The PDK used here is IHP SG13G2 with a modified .lib file: the timing, capacitance and power values were changed, while the .lef, .gds and wire RC files are unchanged. All results below are for the modified .lib, and differ from what the original PDK gives.

File: config.mk
export PLATFORM = ihp-sg13g2
export DESIGN_NAME = keylock_code_datapath
export DESIGN_NICKNAME = d
export VERILOG_FILES = /design/src/rtl/keylock_code_datapath.sv
export SDC_FILE = /design/constraint.sdc
export NUM_CORES = 1
export LEC_CHECK = 0
export BUFFER_PORTS_ARGS = -buffer_cell sg13g2_buf_2
export CAP_MARGIN = 15
export CELL_PAD_IN_SITES_DETAIL_PLACEMENT = 1
export CELL_PAD_IN_SITES_GLOBAL_PLACEMENT = 1
export CORE_UTILIZATION = 45
export DETAILED_ROUTE_END_ITERATION = 8
export LIB_FILES = /design/modified/sg13g2_stdcell_typ_1p20V_25C.lib
export PLACE_DENSITY = 0.75
export REMOVE_ABC_BUFFERS = 1
export SYNTH_ARGS = -nofsm -noshare
export SYNTH_HDL_FRONTEND = slang
export SYNTH_SLANG_ARGS = --single-unit
File: constraint.sdc
create_clock -name clk -period 1.8 [get_ports clk]
set_clock_uncertainty 0.15 [all_clocks]
set_input_delay 0.09 -clock clk [delete_from_list [all_inputs] [get_ports clk]]
set_output_delay 0.09 -clock clk [all_outputs]
set_load 0.05 [all_outputs]
File: src/rtl/keylock_code_datapath.sv
// Keylock digit-entry buffer, code storage and blink sequencer.
// Supplies match/ValidNewUC/DoneBlink to the controller and drives LED1/LEDblink.
module keylock_code_datapath #(
    parameter int          MAX_DIGITS   = 8,
    parameter int          MIN_DIGITS   = 4,
    parameter int          PC_LEN       = 4,
    parameter logic [31:0] PC_CODE      = 32'h0000_1234,
    parameter int          BLINK_CYCLES = 12_500_000,
    parameter int          BLINK_COUNT  = 3
) (
    input  logic       clk,
    input  logic       reset,
    input  logic [3:0] keypress,
    input  logic       rdy,
    input  logic       CheckPC,
    input  logic       LOCKING,
    input  logic       CheckValidUC,
    input  logic       confirmUC,
    input  logic       ToggleLED1,
    input  logic       error,
    input  logic       Chillin,
    output logic       match,
    output logic       ValidNewUC,
    output logic       DoneBlink,
    output logic       LED1,
    output logic       LEDblink,
    output logic [3:0] entry_len
);

    localparam int BW = 4 * MAX_DIGITS;
    localparam int CW = $clog2(BLINK_CYCLES + 1);
    localparam int PW = $clog2(BLINK_COUNT + 1);

    localparam logic [BW-1:0] PC_WORD   = BW'(PC_CODE);
    localparam logic [3:0]    MAX_L     = 4'(MAX_DIGITS);
    localparam logic [3:0]    MIN_L     = 4'(MIN_DIGITS);
    localparam logic [3:0]    PC_L      = 4'(PC_LEN);
    localparam logic [CW-1:0] CNT_LAST  = CW'(BLINK_CYCLES - 1);
    localparam logic [PW-1:0] PAIR_LAST = PW'(BLINK_COUNT - 1);

    typedef enum logic [1:0] {B_IDLE, B_ON, B_OFF, B_DONE} blink_t;

    logic [BW-1:0] buffer, pend_code, uc_code;
    logic [3:0]    pend_len, uc_len;
    logic          ovf, uc_valid;
    logic          is_digit, is_clear, prog_key;

    always_comb begin
        is_digit = (keypress <= 4'd6);
        is_clear = (keypress == 4'd7) || (keypress == 4'd8) || (keypress == 4'd9);
        prog_key = (keypress == 4'd8);
    end

    // Entry buffer: shift in digits, saturate with sticky overflow, clear on 7/8/9
    always_ff @(posedge clk or posedge reset) begin
        if (reset) begin
            buffer    <= '0;
            entry_len <= '0;
            ovf       <= 1'b0;
        end else if (rdy) begin
            if (is_digit) begin
                if (entry_len != MAX_L) begin
                    buffer    <= {buffer[BW-5:0], keypress};
                    entry_len <= entry_len + 4'd1;
                end else begin
                    ovf <= 1'b1;
                end
            end else if (is_clear) begin
                buffer    <= '0;
                entry_len <= '0;
                ovf       <= 1'b0;
            end
        end
    end

    // Both code updates see the pre-clear entry and the pre-update pending code
    always_ff @(posedge clk or posedge reset) begin
        if (reset) begin
            pend_code <= '0;
            pend_len  <= '0;
            uc_code   <= '0;
            uc_len    <= '0;
            uc_valid  <= 1'b0;
        end else if (rdy && prog_key) begin
            if (CheckValidUC && ValidNewUC) begin
                pend_code <= buffer;
                pend_len  <= entry_len;
            end
            if (confirmUC && match) begin
                uc_code  <= pend_code;
                uc_len   <= pend_len;
                uc_valid <= 1'b1;
            end
        end
    end

    always_comb begin
        match = 1'b0;
        if (!ovf) begin
            if (CheckPC)
                match = (entry_len == PC_L) && (buffer == PC_WORD);
            else if (LOCKING)
                match = uc_valid && (entry_len == uc_len) && (buffer == uc_code);
            else if (confirmUC)
                match = (entry_len == pend_len) && (buffer == pend_code);
        end
    end

    always_comb begin
        ValidNewUC = !ovf && (entry_len >= MIN_L) && (entry_len <= MAX_L);
    end

    always_ff @(posedge clk or posedge reset) begin
        if (reset)
            LED1 <= 1'b0;
        else if (ToggleLED1)
            LED1 <= ~LED1;
    end

    logic          trig, trig_d;
    blink_t        state, state_nx;
    logic [CW-1:0] cnt, cnt_nx;
    logic [PW-1:0] pairs, pairs_nx;

    always_comb begin
        trig = error | Chillin;
    end

    always_ff @(posedge clk or posedge reset) begin
        if (reset) begin
            state  <= B_IDLE;
            cnt    <= '0;
            pairs  <= '0;
            trig_d <= 1'b0;
        end else begin
            state  <= state_nx;
            cnt    <= cnt_nx;
            pairs  <= pairs_nx;
            trig_d <= trig;
        end
    end

    always_comb begin
        state_nx = state;
        cnt_nx   = cnt;
        pairs_nx = pairs;
        case (state)
            B_IDLE: begin
                if (trig && !trig_d) begin
                    state_nx = B_ON;
                    cnt_nx   = '0;
                    pairs_nx = '0;
                end
            end
            B_ON: begin
                if (!trig) begin
                    state_nx = B_IDLE;
                end else if (cnt == CNT_LAST) begin
                    state_nx = B_OFF;
                    cnt_nx   = '0;
                end else begin
                    cnt_nx = cnt + CW'(1);
                end
            end
            B_OFF: begin
                if (!trig) begin
                    state_nx = B_IDLE;
                end else if (cnt == CNT_LAST) begin
                    cnt_nx   = '0;
                    pairs_nx = pairs + PW'(1);
                    state_nx = (pairs == PAIR_LAST) ? B_DONE : B_ON;
                end else begin
                    cnt_nx = cnt + CW'(1);
                end
            end
            B_DONE:  state_nx = B_IDLE;
            default: state_nx = B_IDLE;
        endcase
    end

    always_comb begin
        LEDblink  = (state == B_ON);
        DoneBlink = (state == B_DONE);
    end

endmodule

File: ihp-sg13g2_excerpts/config.mk
# Some lines of ihp-sg13g2/config.mk
# The design's config.mk overrides what is set with ?=.
export DONT_USE_CELLS += \
sg13g2_lgcp_1 \
sg13g2_sighold \
sg13g2_slgcp_1 \
sg13g2_dfrbp_2
export CORE_MARGIN ?= 17.5
export PLACE_DENSITY ?= 0.65
export MIN_ROUTING_LAYER    ?= Metal2
export MAX_ROUTING_LAYER    ?= Metal5
File: ihp-sg13g2_excerpts/tech.lef
# Some lines of ihp-sg13g2/lef/sg13g2_tech.lef
LAYER Metal2
  TYPE ROUTING ;
  DIRECTION VERTICAL ;
  PITCH 0.48 ;
  WIDTH 0.20 ;
END Metal2
LAYER Metal3
  TYPE ROUTING ;
  DIRECTION HORIZONTAL ;
  PITCH 0.42 ;
  WIDTH 0.20 ;
END Metal3
LAYER Metal4
  TYPE ROUTING ;
  DIRECTION VERTICAL ;
  PITCH 0.48 ;
  WIDTH 0.20 ;
END Metal4
LAYER Metal5
  TYPE ROUTING ;
  DIRECTION HORIZONTAL ;
  PITCH 0.42 ;
  WIDTH 0.20 ;
END Metal5
# Some lines of ihp-sg13g2/lef/sg13g2_stdcell.lef
SITE CoreSite
  CLASS CORE ;
  SIZE 0.48 BY 3.78 ;
END CoreSite
File: ihp-sg13g2_excerpts/setRC.tcl
# Some lines of ihp-sg13g2/setRC.tcl
# Resistance in kohm and capacitance in pF, per um of wire. Final timing uses extracted values instead.
set_layer_rc -layer Metal2 -resistance 2.53519E-03 -capacitance 1.69121E-04
set_layer_rc -layer Metal3 -resistance 1.54329E-03 -capacitance 1.82832E-04
set_layer_rc -layer Metal4 -resistance 6.31424E-04 -capacitance 1.66454E-04
set_layer_rc -layer Metal5 -resistance 6.84051E-04 -capacitance 8.57431E-05
set_wire_rc -signal -resistance 2.07259E-03 -capacitance 1.73072E-04
set_wire_rc -clock -resistance 2.48603E-03 -capacitance 1.44812E-04
File: ihp-sg13g2_excerpts/modified/cells.lib
/* modified .lib (not the original values) */
/* Excerpt of the modified library that the flow read. Cells: for some kinds of gate, the type with
   the most instances after synthesis of the first run. Some cells of the worst setup path after
   layout of the first run are included. Some of that path's arcs have their delay table, with only
   the index points near the path's slews and loads. Of an arc's conditions, only those that set its
   delay on the path are kept. Further tables are examples, with their first few index points only.
   Other cells, attributes and tables are omitted. */
/* /design/modified/sg13g2_stdcell_typ_1p20V_25C.lib (modified) */
library (sg13g2_stdcell_typ_1p20V_25C) {
  delay_model : table_lookup;
  capacitive_load_unit (1,pf);
  leakage_power_unit : "1pW";
  time_unit : "1ns";
  voltage_unit : "1V";
  nom_voltage : 1.2;
  power_lut_template (POWER_7x7ds1) {
    variable_1 : input_transition_time;
    variable_2 : total_output_net_capacitance;
  }
  lu_table_template (TIMING_DELAY_7x7ds1) {
    variable_1 : input_net_transition;
    variable_2 : total_output_net_capacitance;
  }
  power_lut_template (passive_POWER_7x1ds1) {
    variable_1 : input_transition_time;
  }
  cell (sg13g2_a22oi_1) {
    area : 10.8486;
    cell_leakage_power : 173.581;
    pin (Y) {
      direction : "output";
      function : "!((A1*A2)+(B1*B2))";
      timing () {
        related_pin : "B2";
        timing_sense : negative_unate;
        timing_type : combinational;
        when : "(A1 * !A2)";
        cell_fall (TIMING_DELAY_7x7ds1) {
          index_1 ("0.0186, 0.0966, 0.174, 0.3294");
          index_2 ("0.001, 0.0234, 0.039");
          values ( \
            "0.0287202, 0.106662, 0.159806", \
            "0.0496757, 0.141448, 0.195166", \
            "0.0615684, 0.171417, 0.228538", \
            "0.0776729, 0.218334, 0.285095" \
          );
        }
      }
    }
    pin (A1) {
      direction : "input";
      capacitance : 0.00391055;
    }
    pin (A2) {
      direction : "input";
      capacitance : 0.00390057;
    }
    pin (B1) {
      direction : "input";
      capacitance : 0.00382772;
    }
    pin (B2) {
      direction : "input";
      capacitance : 0.00379939;
    }
  }
  cell (sg13g2_and2_1) {
    area : 9.072;
    cell_leakage_power : 169.26;
    pin (X) {
      direction : "output";
      function : "(A*B)";
      timing () {
        related_pin : "A";
        timing_sense : positive_unate;
        timing_type : combinational;
        cell_rise (TIMING_DELAY_7x7ds1) {
          index_1 ("0.0186, 0.0966");
          index_2 ("0.001, 0.0234, 0.039");
          values ( \
            "0.0716013, 0.145889, 0.193088", \
            "0.106366, 0.181705, 0.228822" \
          );
        }
      }
    }
    pin (A) {
      direction : "input";
      capacitance : 0.00233916;
    }
    pin (B) {
      direction : "input";
      capacitance : 0.00233323;
    }
  }
  cell (sg13g2_buf_2) {
    area : 9.072;
    cell_leakage_power : 130.712;
    pin (X) {
      direction : "output";
      function : "A";
    }
    pin (A) {
      direction : "input";
      capacitance : 0.0028288;
    }
  }
  cell (sg13g2_buf_8) {
    area : 23.5872;
    pin (X) {
      direction : "output";
      function : "A";
      timing () {
        related_pin : "A";
        timing_sense : positive_unate;
        timing_type : combinational;
        cell_rise (TIMING_DELAY_7x7ds1) {
          index_1 ("0.0186, 0.0966");
          index_2 ("0.001, 0.1872");
          values ( \
            "0.0564291, 0.129998", \
            "0.0946153, 0.169372" \
          );
        }
      }
    }
    pin (A) {
      direction : "input";
      capacitance : 0.00925104;
    }
  }
  cell (sg13g2_dfrbpq_1) {
    area : 48.9888;
    cell_leakage_power : 505.411;
    pin (Q) {
      direction : "output";
      function : "IQ";
    }
    pin (CLK) {
      direction : "input";
      capacitance : 0.0026035;
      internal_power () {
        rise_power (passive_POWER_7x1ds1) {
          index_1 ("0.0186, 0.0966, 0.174");
          values ( \
            "0.0125934, 0.012153, 0.0121831" \
          );
        }
      }
    }
    pin (D) {
      direction : "input";
      capacitance : 0.00133444;
    }
    pin (RESET_B) {
      direction : "input";
      capacitance : 0.00478146;
    }
    ff (IQ,IQN) {
      clear : "RESET_B'";
      clocked_on : "CLK";
      next_state : "D";
    }
  }
  cell (sg13g2_dfrbpq_2) {
    area : 50.8032;
    pin (Q) {
      direction : "output";
      function : "IQ";
      timing () {
        related_pin : "CLK";
        timing_sense : non_unate;
        timing_type : rising_edge;
        cell_rise (TIMING_DELAY_7x7ds1) {
          index_1 ("0.0186, 0.0966");
          index_2 ("0.001, 0.0468");
          values ( \
            "0.11891, 0.169864", \
            "0.14557, 0.196517" \
          );
        }
      }
    }
    pin (CLK) {
      direction : "input";
      capacitance : 0.00261232;
    }
    pin (D) {
      direction : "input";
      capacitance : 0.00133788;
    }
    pin (RESET_B) {
      direction : "input";
      capacitance : 0.00482288;
    }
    ff (IQ,IQN) {
      clear : "RESET_B'";
      clocked_on : "CLK";
      next_state : "D";
    }
  }
  cell (sg13g2_inv_1) {
    area : 5.4432;
    cell_leakage_power : 51.6626;
    pin (Y) {
      direction : "output";
      function : "!(A)";
      timing () {
        related_pin : "A";
        timing_sense : negative_unate;
        timing_type : combinational;
        cell_rise (TIMING_DELAY_7x7ds1) {
          index_1 ("0.0186, 0.0966");
          index_2 ("0.001, 0.0234, 0.039");
          values ( \
            "0.0154235, 0.0636727, 0.0961028", \
            "0.0298751, 0.0955342, 0.129256" \
          );
        }
      }
    }
    pin (A) {
      direction : "input";
      capacitance : 0.00298215;
    }
  }
  cell (sg13g2_mux2_1) {
    area : 18.144;
    cell_leakage_power : 251.266;
    pin (X) {
      direction : "output";
      function : "(!S*A0)+(S*A1)";
      timing () {
        related_pin : "A0";
        timing_sense : positive_unate;
        timing_type : combinational;
        cell_rise (TIMING_DELAY_7x7ds1) {
          index_1 ("0.0186, 0.0966, 0.174");
          index_2 ("0.001, 0.0234");
          values ( \
            "0.0902045, 0.170837", \
            "0.130753, 0.211765", \
            "0.158346, 0.240378" \
          );
        }
      }
      internal_power () {
        related_pin : "S";
        rise_power (POWER_7x7ds1) {
          index_1 ("0.0186, 0.0966, 0.174");
          index_2 ("0.001, 0.0234");
          values ( \
            "0.010166, 0.0105923", \
            "0.0100637, 0.0104683", \
            "0.0100287, 0.0103541" \
          );
        }
      }
    }
    pin (A0) {
      direction : "input";
      capacitance : 0.00311422;
    }
    pin (A1) {
      direction : "input";
      capacitance : 0.00323076;
    }
    pin (S) {
      direction : "input";
      capacitance : 0.00565635;
    }
  }
  cell (sg13g2_nand4_1) {
    area : 10.8864;
    cell_leakage_power : 83.3303;
    pin (Y) {
      direction : "output";
      function : "!(A*B*C*D)";
      timing () {
        related_pin : "D";
        timing_sense : negative_unate;
        timing_type : combinational;
        cell_fall (TIMING_DELAY_7x7ds1) {
          index_1 ("0.0186, 0.0966, 0.174");
          index_2 ("0.001, 0.0234, 0.039");
          values ( \
            "0.079638, 0.250454, 0.368101", \
            "0.104442, 0.278386, 0.396379", \
            "0.12144, 0.300899, 0.419409" \
          );
        }
      }
    }
    pin (A) {
      direction : "input";
      capacitance : 0.00312942;
    }
    pin (B) {
      direction : "input";
      capacitance : 0.00328127;
    }
    pin (C) {
      direction : "input";
      capacitance : 0.00330169;
    }
    pin (D) {
      direction : "input";
      capacitance : 0.00326928;
    }
  }
  cell (sg13g2_nor2_1) {
    area : 7.2576;
    cell_leakage_power : 85.4112;
    pin (Y) {
      direction : "output";
      function : "!(A+B)";
    }
    pin (A) {
      direction : "input";
      capacitance : 0.00383126;
    }
    pin (B) {
      direction : "input";
      capacitance : 0.00367802;
    }
  }
  cell (sg13g2_nor2b_2) {
    area : 12.7008;
    pin (Y) {
      direction : "output";
      function : "!(A+!B_N)";
      timing () {
        related_pin : "B_N";
        timing_sense : positive_unate;
        timing_type : combinational;
        cell_rise (TIMING_DELAY_7x7ds1) {
          index_1 ("0.0966, 0.174");
          index_2 ("0.001, 0.0468, 0.078");
          values ( \
            "0.0921014, 0.19918, 0.270346", \
            "0.112046, 0.219751, 0.290889" \
          );
        }
      }
    }
    pin (A) {
      direction : "input";
      capacitance : 0.00714628;
    }
    pin (B_N) {
      direction : "input";
      capacitance : 0.00337739;
    }
  }
  cell (sg13g2_o21ai_1) {
    area : 9.072;
    cell_leakage_power : 116.509;
    pin (Y) {
      direction : "output";
      function : "!((A1+A2)*B1)";
      timing () {
        related_pin : "A1";
        timing_sense : negative_unate;
        timing_type : combinational;
        cell_rise (TIMING_DELAY_7x7ds1) {
          index_1 ("0.0186, 0.0966, 0.174");
          index_2 ("0.001, 0.0234, 0.039");
          values ( \
            "0.0521364, 0.174429, 0.258168", \
            "0.0743717, 0.199705, 0.283664", \
            "0.0888295, 0.221337, 0.305603" \
          );
        }
      }
    }
    pin (A1) {
      direction : "input";
      capacitance : 0.00370871;
    }
    pin (A2) {
      direction : "input";
      capacitance : 0.00367466;
    }
    pin (B1) {
      direction : "input";
      capacitance : 0.00353059;
    }
  }
  cell (sg13g2_or2_1) {
    area : 9.072;
    cell_leakage_power : 85.0223;
    pin (X) {
      direction : "output";
      function : "(A+B)";
      timing () {
        related_pin : "A";
        timing_sense : positive_unate;
        timing_type : combinational;
        cell_rise (TIMING_DELAY_7x7ds1) {
          index_1 ("0.0186, 0.0966");
          index_2 ("0.001, 0.0234, 0.039");
          values ( \
            "0.0377657, 0.0819685, 0.111069", \
            "0.0626654, 0.107219, 0.136354" \
          );
        }
      }
    }
    pin (A) {
      direction : "input";
      capacitance : 0.00274031;
    }
    pin (B) {
      direction : "input";
      capacitance : 0.0025498;
    }
  }
  cell (sg13g2_xnor2_1) {
    area : 14.5152;
    cell_leakage_power : 177.238;
    pin (Y) {
      direction : "output";
      function : "!(A^B)";
      timing () {
        related_pin : "B";
        timing_sense : positive_unate;
        timing_type : combinational;
        when : "A";
        cell_rise (TIMING_DELAY_7x7ds1) {
          index_1 ("0.0186, 0.0966");
          index_2 ("0.001, 0.0234, 0.039");
          values ( \
            "0.0714755, 0.141641, 0.186589", \
            "0.105348, 0.177095, 0.222461" \
          );
        }
      }
      internal_power () {
        related_pin : "B";
        rise_power (POWER_7x7ds1) {
          index_1 ("0.0186, 0.0966");
          index_2 ("0.001, 0.0234, 0.039");
          values ( \
            "0.00906831, 0.00903062, 0.00882489", \
            "0.00868392, 0.00886364, 0.00881996" \
          );
        }
      }
    }
    pin (A) {
      direction : "input";
      capacitance : 0.00590288;
    }
    pin (B) {
      direction : "input";
      capacitance : 0.00534273;
    }
  }
}
# results with the modified .lib
# [After elaboration in Yosys (flattened, before gate mapping)]
# Index checks and enable logic that the tools add are counted.
[op_classes] n_addsub=3 n_lt_le_gt_ge=3 n_eq_ne=23 n_mux=28 bitwise_logic=2 reduce_logical=26
[op_table] op="32-bit two-way mux" count=3
[op_table] op="24-bit two-way mux" count=3
[op_table] op="32-bit equality test" count=2
[op_table] op="24-bit one-hot mux with 2 select lines" count=1
[op_table] op="32-bit by 13-bit equality test with 1-bit output, second input constant" count=1
[op_table] op="24-bit by 1-bit adder with 24-bit output, second input constant" count=1
[op_table] op="24-bit equality test, second input constant" count=1
[op_table] op="2-bit two-way mux" count=9
[op_table] op="4-bit two-way mux" count=3
[op_table] op="3-bit AND reduction" count=4
[op_table] op="1-bit logical AND" count=10
[op_table] op="4-bit by 3-bit equality test with 1-bit output, second input constant" count=2
[op_table] op="4-bit equality test" count=2
[op_table] op="4-bit equality test, second input constant" count=2
[op_table] op="2-bit inequality test, second input constant" count=4
[op_table] op="2-bit one-hot mux with 4 select lines" count=1
[op_table] op="1-bit two-way mux" count=7
[op_table] op="2-bit equality test, second input constant" count=3
[op_table] op="2-bit nonzero test" count=3
[op_table] op="4-bit by 1-bit adder with 4-bit output, second input constant" count=1
[op_table] op="4-bit by 3-bit greater-or-equal comparator with 1-bit output, second input constant" count=1
[op_table] op="4-bit by 3-bit <= comparator with 1-bit output, second input constant" count=1
[op_table] op="4-bit <= comparator, second input constant" count=1
[op_table] op="2-bit by 1-bit inequality test with 1-bit output, second input constant" count=2
[op_table] op="14 further kinds" count=17
[totals] reg_bits=140 input_bits=14 out_inout_bits=9 word_cells=98

# [Logic depth before layout (Yosys ltp)]
# Gate-level depths: netlist of the first run.
[logic_depth] depth_word=8 depth_mapped=9 ltp_nobuf=6

# [Least setup slack after synthesis of the first run]
# OpenSTA, ideal clock, no wires.
[synth_timing] path_type="reg-to-reg" startpoint="reg entry_len[3]" endpoint="reg pend_code[1]" setup_ps=88 arrival_time_ps=1545 t_required_ps=1562 slack_ps=17 path_stages_with_launch=9 path_buffers=3 synth_period_minus_slack_ps=1783 path_cell_list="dfrbpq_1 > buf_4 > inv_1 > or4_1 > a21oi_1 > and3_1 > buf_4 > buf_2 > mux2_1"
[synth_via] elab_chain_len=5 word_cells_on_any_way=6 cone_classes="2 x order compare; 4 x reduce/logical"
[synth_lines] item="from (decl)" line_no="27" source="output logic [3:0] entry_len"
[synth_lines] item="from (signal assigned)" line_no="64" source="entry_len <= entry_len + 4'd1;"
[synth_lines] item="4-bit by 3-bit greater-or-equal comparator with 1-bit output" line_no="110" source="ValidNewUC = !ovf && (entry_len >= MIN_L) && (entry_len <= MAX_L);"
[synth_lines] item="1-bit logical AND" line_no="110"
[synth_lines] item="1-bit logical AND *" line_no="110"
[synth_lines] item="via ValidNewUC" line_no="23" source="output logic ValidNewUC,"
[synth_lines] item="1-bit logical AND *" line_no="85" source="if (CheckValidUC && ValidNewUC) begin"
[synth_lines] item="2-bit AND reduction (no source line) *"
[synth_lines] item="to (signal assigned)" line_no="86" source="pend_code <= buffer;"
[synth_lines] item="to (decl)" line_no="43" source="logic [BW-1:0] buffer, pend_code, uc_code;"
# The timed path passes the listed nets; every way through them passes the cells marked *.
# A chain may end at the register's enable or synchronous reset.

# [Worst setup path after layout of the first run]
[layout_timing] startpoint="reg buffer[30]" endpoint="out match"
[layout_via] elab_chain_len=6 word_cells_on_any_way=10 cone_classes="3 x eq/ne; 4 x mux; 3 x reduce/logical"
[layout_lines] item="from (decl)" line_no="43"
[layout_lines] item="from (signal assigned)" line_no="63" source="buffer <= {buffer[BW-5:0], keypress};"
[layout_lines] item="32-bit equality test" line_no="105" source="match = (entry_len == pend_len) && (buffer == pend_code);"
[layout_lines] item="1-bit logical AND" line_no="105"
[layout_lines] item="1-bit two-way mux" line_no="104" source="else if (confirmUC)"
[layout_lines] item="1-bit two-way mux" line_no="102" source="else if (LOCKING)"
[layout_lines] item="1-bit two-way mux *" line_no="100" source="if (CheckPC)"
[layout_lines] item="1-bit two-way mux *" line_no="99" source="if (!ovf) begin"
[layout_lines] item="to (decl)" line_no="22" source="output logic match,"
# Mark *: on every way between the ends. The rest lies on a longest branch, timed or not.

# [The excerpt's cells in the synthesized netlist of the first run]
[synth_cells_by_type] cell_type="dfrbpq_1" count=116 total_area_um2=5682.7
[synth_cells_by_type] cell_type="mux2_1" count=59 total_area_um2=1070.5
[synth_cells_by_type] cell_type="xnor2_1" count=59 total_area_um2=856.4
[synth_cells_by_type] cell_type="inv_1" count=37 total_area_um2=201.4
[synth_cells_by_type] cell_type="a22oi_1" count=26 total_area_um2=282.1
[synth_cells_by_type] cell_type="nor2_1" count=26 total_area_um2=188.7
[synth_cells_by_type] cell_type="buf_2" count=23 total_area_um2=208.7
[synth_cells_by_type] cell_type="o21ai_1" count=19 total_area_um2=172.4
[synth_cells_by_type] cell_type="nand4_1" count=17 total_area_um2=185.1
[synth_cells_by_type] cell_type="and2_1" count=16 total_area_um2=145.2
[synth_cells_by_type] cell_type="or2_1" count=4 total_area_um2=36.3
[synth_cells_by_type] cell_type="buf_8" count=3 total_area_um2=70.8
[synth_cells_by_type] cell_type="types not in the excerpt (20)" count=149 total_area_um2=1656.5
[synth_cells_by_type] cell_type="total" count=554 total_area_um2=10756.6

# [Cell delays on the worst setup path of the routed design of the first run]
# Loads are pin plus wire capacitance. Wire resistance can move a delay away from a plain table lookup.
[layout_launch] path_type="reg-to-output" launch_clk_at_ns=0.3810
[layout_path_arcs] cell_type="dfrbpq_2" pins="CLK to Q" edges="rise to rise" input_wire_delay_ns=0.0000 input_slew_ns=0.0224 output_load_pF=0.0292 cell_delay_ns=0.1514 out_arrival_ns=0.5324
[layout_path_arcs] cell_type="buf_1" pins="A to X" edges="rise to rise" input_wire_delay_ns=0.0001 input_slew_ns=0.0499 output_load_pF=0.0081 cell_delay_ns=0.0847 out_arrival_ns=0.6172
[layout_path_arcs] cell_type="xnor2_1" pins="B to Y" edges="rise to rise" input_wire_delay_ns=0.0001 input_slew_ns=0.0429 output_load_pF=0.0069 cell_delay_ns=0.1007 out_arrival_ns=0.7180
[layout_path_arcs] cell_type="nand4_1" pins="D to Y" edges="rise to fall" input_wire_delay_ns=0.0001 input_slew_ns=0.0914 output_load_pF=0.0138 cell_delay_ns=0.2018 out_arrival_ns=0.9199
[layout_path_arcs] cell_type="nor4_1" pins="D to Y" edges="fall to rise" input_wire_delay_ns=0.0003 input_slew_ns=0.1761 output_load_pF=0.0055 cell_delay_ns=0.1352 out_arrival_ns=1.0554
[layout_path_arcs] cell_type="a22oi_1" pins="B2 to Y" edges="rise to fall" input_wire_delay_ns=0.0001 input_slew_ns=0.1318 output_load_pF=0.0141 cell_delay_ns=0.1135 out_arrival_ns=1.1690
[layout_path_arcs] cell_type="o21ai_1" pins="A1 to Y" edges="fall to rise" input_wire_delay_ns=0.0002 input_slew_ns=0.0978 output_load_pF=0.0139 cell_delay_ns=0.1468 out_arrival_ns=1.3159
[layout_path_arcs] cell_type="nor2b_2" pins="B_N to Y" edges="rise to rise" input_wire_delay_ns=0.0003 input_slew_ns=0.1316 output_load_pF=0.0136 cell_delay_ns=0.1305 out_arrival_ns=1.4467
[layout_path_arcs] cell_type="buf_8" pins="A to X" edges="rise to rise" input_wire_delay_ns=0.0002 input_slew_ns=0.0631 output_load_pF=0.0557 cell_delay_ns=0.0994 out_arrival_ns=1.5463
[layout_capture] arrival_time_ns=1.5475 t_required_ns=1.5600 slack_ns=0.0125

# results with the modified .lib
==> results of run 1 <==
[critical path, cell delays in order (launching register included)]
cell and delay [ns]:
dfrbpq_2 0.15, buf_1 0.08, xnor2_1 0.10, nand4_1 0.20
nor4_1 0.14, a22oi_1 0.11, o21ai_1 0.15, nor2b_2 0.13
buf_8 0.10
[how the worst max path moves through the flow]
stage | startpoint | end | slack [ns] | cells past startpoint
4_1_cts | entry_len[0]$_DFFE_PP0P_ | match | 0.005 | 7
6_report | buffer[30]$_DFFE_PP0P_ | match | 0.01 | 8
3_3_place_gp | entry_len[2]$_DFFE_PP0P_ | uc_code[4]$_DFFE_PP0P_ | 0.13 | 8
3_5_place_dp | buffer[30]$_DFFE_PP0P_ | uc_code[24]$_DFFE_PP0P_ | 0.12 | 8
2_1_floorplan | entry_len[1]$_DFFE_PP0P_ | uc_code[0]$_DFFE_PP0P_ | -0.55 | 6
5_1_grt | buffer[30]$_DFFE_PP0P_ | match | -0.08 | 7
[Yosys cell counts, types with 3 or more instances]
cell type and count:
a21o_1 4, a21oi_1 12, a221oi_1 4, a22oi_1 26, and2_1 16, and3_1 3
and4_1 10, buf_1 13, buf_2 23, buf_4 13, buf_8 3, dfrbpq_1 116
inv_1 37, mux2_1 59, nand2_1 14, nand2b_1 10, nand3_1 15, nand3b_1 4
nand4_1 17, nor2_1 26, nor2b_1 7, nor3_1 8, nor4_1 12, o21ai_1 19
or2_1 4, xnor2_1 59, xor2_1 15
[timing repair]
| item | CTS | global route |
|---|---|---|
| pin swaps | 7 | 24 |
| endpoints found under the setup margin | 1 | 24 |
| hold buffers | 11 | 0 |
| gates resized for setup | 5 | 19 |
| setup buffers | 1 | 11 |
| endpoints found under the hold margin | 24 | 0 |
[sequential cells by signal, summed over array words and instances (netlist names)]
register / count
buffer: 24
state: 2
uc_len: 4
pend_len: 4
cnt: 24
trig_d: 1
LED1: 1
ovf: 1
entry_len: 4
uc_code: 24
uc_valid: 1
pairs: 2
pend_code: 24
[final cells by class]
type | instances | area [um^2] | share of cell area, %
multi-input combinational | 348 | 4290 | 33.4
timing repair buffer | 99 | 1020 | 7.93
sequential | 116 | 5720 | 44.5
clock buffer | 61 | 1610 | 12.6
inverter | 37 | 201 | 1.57
[routing by layer]
layer	global-route usage, %	vias to the layer above	wire [um]
Metal1	-	2197	-
Metal2	22.2	2093	12100
Metal3	11.7	103	8460
Metal4	0.236	0	794
Metal5	0	-	0
[metrics by stage]
step / utilization, % / setup TNS (ns)
after floorplan: - / -21.49
after global routing: 55.1 / -0.174
after detailed placement: 46.7 / 0
after CTS: 54.6 / 0
final: 55.1 / 0
after global placement: 46.7 / 0
[kinds of logic (layout without fill, tap and decap cells)]
family,count (synthesis),after routing,share of synthesized area (%)
compound gates,65,65,6.25
xor+xnor,74,74,9.99
buf+inv,90,197,7.52
flops,116,116,52.8
mux,59,59,9.95
simple gates,150,150,13.5
[power groups by stage]
stage               Combinational [uW]  Sequential [uW]  Clock [uW]
global route                       769             4340        4470
global placement                   631             4330           0
detailed placement                 647             4340           0
finish                             712             4330        4290
CTS                                695             4310        4330
floorplan                          365             4380           0
[cells in the final DEF, fill, tap and decap left out, drive strengths merged]
cell and n:
a21o 4, a21oi 12, a221oi 4, a22oi 26, and2 16, and3 3
and4 11, buf 149, dfrbpq 116, dlygate4sd3 11, inv 37, mux2 59
nand2 14, nand2b 10, nand3 15, nand3b 4, nand4 17, nor2 27
nor2b 7, nor3 8, nor4 13, o21ai 19, or2 4, or4 1
xnor2 59, xor2 15
==> out/qor.csv, run 1 <==
metric;value;unit
Cells after Synth;554;
CP Launch Type;flop;
Power Internal;7750;uW
Final Cycle Share;99.3;%
PD cells;727;mW/mm^2
WHS Endpoint;LED1$_DFFE_PP0P_;
placed insts;577;
drt total wl;21.3;mm
Place WS;0.124;ns
critical path class;reg -> out;
post-DR wirelength/cell;32.3;um
# setup viols final;0;
hold slack;0.0632;ns
first-pass GRT wire length;33.5;mm
Arrival @ worst endpoint;1.55;ns
largest net degree at the start of global routing;17;
DRC viols;0;
Starting Density;46.2;%
initial antenna violation count;0;
die width;190;um
total power;9330;uW
max-fanout violation count;1;
worst setup margin;0.0125;ns
reg2reg setup slack;0.06;ns
f_max;559;MHz
worst skew pair latency;0.38;ns
CP Capture Type;primary output;
Pleak;0.774;uW
DRT Pass-1 Iters;4;
capture point of the worst reg-to-reg path;uc_code[1]$_DFFE_PP0P_;
H-tree levels;5;
Post-Place Cell Area;0.0109;mm^2
highest fanout seen on the critical path;5;
Cells on Worst Hold Path;3;
Post-Syn Area;0.0108;mm^2
number of port buffers;22;
num rows;40;
Worst Reg-to-Reg Cells;10;
placer congestion estimate;0.484;
gr ovfl total;0;
min-delay src;ToggleLED1;
RSZ-0062 raised after global routing;yes;
Synth Warn #;1;
Cell variety after synth;32;
design area;0.0128;mm^2
CTS root buf;buf_8;
# Taps;0;
Final Hold Fails;0;
synthesized flop and latch total;116;
number of I/O pins;23;
Period minus WS final;1.79;ns
Longest Clk Path Bufs;3;
Max Cap Viol;0;
DIE HEIGHT;190;um
Max VDD drop;9.85;mV
Layout Cells excl Fill;661;
fraction of layout cells with a size suffix above 1;18.3;%
critical path required time;1.56;ns
failing checks;fanout limit;
sequential power share;46.4;%
ranking of synthesized cells by area;dfrbpq_1, mux2_1, xnor2_1, a22oi_1, xor2_1;
Num CTS Buffers;49;
Mapped Avg Cell Area;19.4;um^2
max_slew headroom;77.7;%
GR Util All Layers;8.21;%
Worst Max-Slew Pin Slew;0.559;ns
Gate power share;7.6;%
Hold Crit Class;in -> reg;
# diodes;0;
Switching Share;16.9;%
CTS tree;done;
clock power share;46.0;%
cell taking the most area after synthesis;dfrbpq_1;
sequential area share after synthesis;52.8;%
max-slew violations;0;
Die ar.;0.0360;mm^2
Area Overhead vs Synth;19.4;%
Vias per Instance;6.65;
Final #Nets;665;
Synth Flop Type;dfrbpq_1;
top-area cell type share of the netlist area;52.8;%
Reg-to-Reg Start;buffer[30]$_DFFE_PP0P_;
vias;4393;
TritonCTS Sinks;116;
Detail Placement HPWL;14.5;mm
run status;complete, but fails checks;
first-iteration detailed-routing DRC count;286;
Worst-path clk slew;0.02;ns
CORE AREA;0.0233;mm^2
Detail Route Antenna Nets;0;
fillers;1414;
vias in the first global route;4674;
switching pwr;1580;uW
(Power assumes the default switching activity.)
==> run 2: changes to the inputs <==
--- a/config.mk
+++ b/config.mk
@@ -5,12 +5,12 @@
 export SDC_FILE = /design/constraint.sdc
 export NUM_CORES = 1
 export LEC_CHECK = 0
-export BUFFER_PORTS_ARGS = -buffer_cell sg13g2_buf_2
 export CAP_MARGIN = 15
 export CELL_PAD_IN_SITES_DETAIL_PLACEMENT = 1
 export CELL_PAD_IN_SITES_GLOBAL_PLACEMENT = 1
-export CORE_UTILIZATION = 45
+export CORE_UTILIZATION = 46
 export DETAILED_ROUTE_END_ITERATION = 8
+export DONT_BUFFER_PORTS = 1
 export LIB_FILES = /design/modified/sg13g2_stdcell_typ_1p20V_25C.lib
 export PLACE_DENSITY = 0.75
 export REMOVE_ABC_BUFFERS = 1
# results with the modified .lib
==> run 2 against run 1 <==
  * The run still ends with fanout limit unresolved
  * Sequential power about the same
  * Hold slack worse by 0.0056 ns
  * Combinational power down 6.7%
  * Routed wire length up 1.3%
  * First-iteration DRC count up 18%
  * Register-to-register slack about the same
  * Global-route usage up 0.13 points
  * Power down 0.23%
  * Die area down 1.8%
  * Largest cell class unchanged
  * Non-clock buffer count down 5
  * Critical path type unchanged
  * Highest routed layer unchanged
  * Critical endpoint unchanged
  * Clock power about the same
==> out/qor.csv, run 2 (synthesis gave the netlist of run 1 again) <==
metric;value;unit;change
run status;complete, but fails checks;;unchanged
failing checks;fanout limit;;unchanged
Post-Place Cell Area;0.0107;mm^2;was 0.0109 mm^2
drt total wl;21.6;mm;was 21.3 mm
DRC viols;0;;unchanged
GR Util All Layers;8.34;%;was 8.21%
TritonCTS Sinks;116;;unchanged
Longest Clk Path Bufs;3;;unchanged
Starting Density;46.6;%;was 46.2%
sequential cell area;0.00571;mm^2;was 0.00572 mm^2
# setup viols final;0;;unchanged
Reg-to-Reg Start;entry_len[2]$_DFFE_PP0P_;;was buffer[30]$_DFFE_PP0P_
Max Cap Viol;0;;unchanged
placer congestion estimate;0.461;;was 0.484
CORE AREA;0.0231;mm^2;was 0.0233 mm^2
Worst Reg-to-Reg Cells;8;;was 10
Metal2 Wirelength;12.2;mm;was 12.1 mm
clock power share;46.3;%;was 46.0%
highest fanout seen on the critical path;5;;unchanged
vias;4484;;was 4,393
commonest non-fill, non-tap cell in the layout;dfrbpq_1;;unchanged
Power Internal;7720;uW;was 7750 uW
Place WS;0.0358;ns;was 0.124 ns
f_max;573;MHz;was 559 MHz
Final #Nets;660;;was 665
Hold Crit Class;in -> reg;;unchanged
Period minus WS final;1.74;ns;was 1.79 ns
initial antenna violation count;0;;unchanged
CP Launch Point;entry_len[2]$_DFFE_PP0P_;;was buffer[30]$_DFFE_PP0P_
first-pass GRT wire length;34.0;mm;was 33.5 mm
max_slew headroom;84.2;%;was 77.7%
Die ar.;0.0353;mm^2;was 0.0360 mm^2
Metal3 routed WL;8.42;mm;was 8.46 mm
Cells on Worst Hold Path;5;;was 3
Area Overhead vs Synth;18.0;%;was 19.4%
PD cells;733;mW/mm^2;was 727 mW/mm^2
sequential power share;46.6;%;was 46.4%
hold slack;0.0575;ns;was 0.0632 ns
# diodes;0;;unchanged
fillers;1390;;was 1,414
first-iteration detailed-routing DRC count;337;;was 286
critical path required time;1.56;ns;about the same
largest net degree at the start of global routing;17;;unchanged
max-fanout violation count;1;;unchanged
DRT Pass-1 Iters;5;;was 4
Final Util;55.0;%;was 55.1%
critical path class;reg -> out;;unchanged
fraction of layout cells with a size suffix above 1;13.7;%;was 18.3%
post-DR wirelength/cell;32.9;um;was 32.3 um
number of I/O pins;23;;unchanged
setup tns final;0;ns;unchanged
Gate power share;7.1;%;was 7.6%
switching pwr;1590;uW;was 1580 uW
capture point of the worst reg-to-reg path;uc_code[2]$_DFFE_PP0P_;;was uc_code[1]$_DFFE_PP0P_
RSZ-0062 raised after global routing;yes;;unchanged
Vias per Instance;6.84;;was 6.65
multi-input logic area;0.00429;mm^2;unchanged
num rows;40;;unchanged
min-delay src;confirmUC;;was ToggleLED1
H-tree levels;5;;unchanged
vias in the first global route;4668;;was 4,674
worst setup margin;0.0554;ns;was 0.0125 ns
CTS tree;done;;unchanged
DR WL Metal4;968;um;was 794 um
Detail Route Antenna Nets;0;;unchanged
gr ovfl total;0;;unchanged
Final Hold Fails;0;;unchanged
number of port buffers;0;;was 22
Detail Placement HPWL;14.5;mm;about the same
Worst Max-Slew Pin Slew;0.397;ns;was 0.559 ns
Final Cycle Share;96.9;%;was 99.3%
CP Capture Type;primary output;;unchanged
CTS root buf;buf_8;;unchanged
most frequent cells in the layout;dfrbpq_1, buf_1, xnor2_1, mux2_1, inv_1;;was dfrbpq_1, xnor2_1, mux2_1
design area;0.0127;mm^2;was 0.0128 mm^2
worst skew pair latency;0.38;ns;about the same
WHS Endpoint;uc_code[30]$_DFFE_PP0P_;;was LED1$_DFFE_PP0P_
reg2reg setup slack;0.07;ns;was 0.06 ns
Pleak;0.764;uW;was 0.774 uW
max-slew violations;0;;unchanged
# Taps;0;;unchanged
Num CTS Buffers;49;;unchanged
CP Launch Type;flop;;unchanged
Switching Share;17.0;%;was 16.9%
Worst-path clk slew;0.02;ns;about the same
Max VDD drop;8.17;mV;was 9.85 mV
die width;188;um;was 190 um
DIE HEIGHT;188;um;was 190 um
Arrival @ worst endpoint;1.50;ns;was 1.55 ns
## run 2: changes by cell type in the layout (fill, tap and decap cells not counted), sizes merged
cell / delta
buf: -9
dlygate4sd3: +4
## run 2: worst max path at each step
stage	endpoint	slack, ns	cells after the start
after floorplan	uc_code[0]$_DFFE_PP0P_	-0.55	6
after global placement	uc_code[4]$_DFFE_PP0P_	0.13	8
after detailed placement	uc_code[28]$_DFFE_PP0P_	0.04	8
after CTS	match	0.03	7
after global routing	match	-0.05	7
final	match	0.06	7
## run 2: power by group through the flow
stage | sequential [uW] | combinational, uW | clock (uW)
after floorplan | 4380 | 365 | 0
final | 4330 | 664 | 4310
after CTS | 4330 | 645 | 4320
after detailed placement | 4360 | 583 | 0
after global routing | 4350 | 715 | 4470
after global placement | 4350 | 564 | 0
## run 2: layout make-up
class                      instances  area share, %
sequential                       116           45.0
multi-input combinational        348           33.8
clock buffer                      61           12.7
timing repair buffer              94           6.93
inverter                          37           1.59
## run 2: routing by layer
layer   track usage, %  share of wire (%)  up-vias
Metal1               -                  -     2192
Metal2            23.2                 57     2180
Metal3            11.4                 39      112
Metal4           0.138                4.5        0
Metal5               0                  0        -
## run 2: through the flow
stage	instances	power, uW
global route	656	9530
finish	656	9310
CTS	639	9290
floorplan	501	4750
detailed placement	563	4940
global placement	563	4920
## run 2: critical path, stage by stage (launching register included)
cell,delay (ns)
dfrbpq_1,0.17
xnor2_1,0.15
nand4_1,0.18
nor4_1,0.17
a22oi_1,0.12
o21ai_1,0.11
nor2b_2,0.12
buf_8,0.10
## run 2: what timing repair did
action | 4_1_cts | 5_1_grt
gates resized for setup | 4 | 15
endpoints found under the hold margin | 35 | 0
setup buffers | 0 | 17
pin swaps | 1 | 24
endpoints found under the setup margin | 2 | 23
hold buffers | 15 | 0
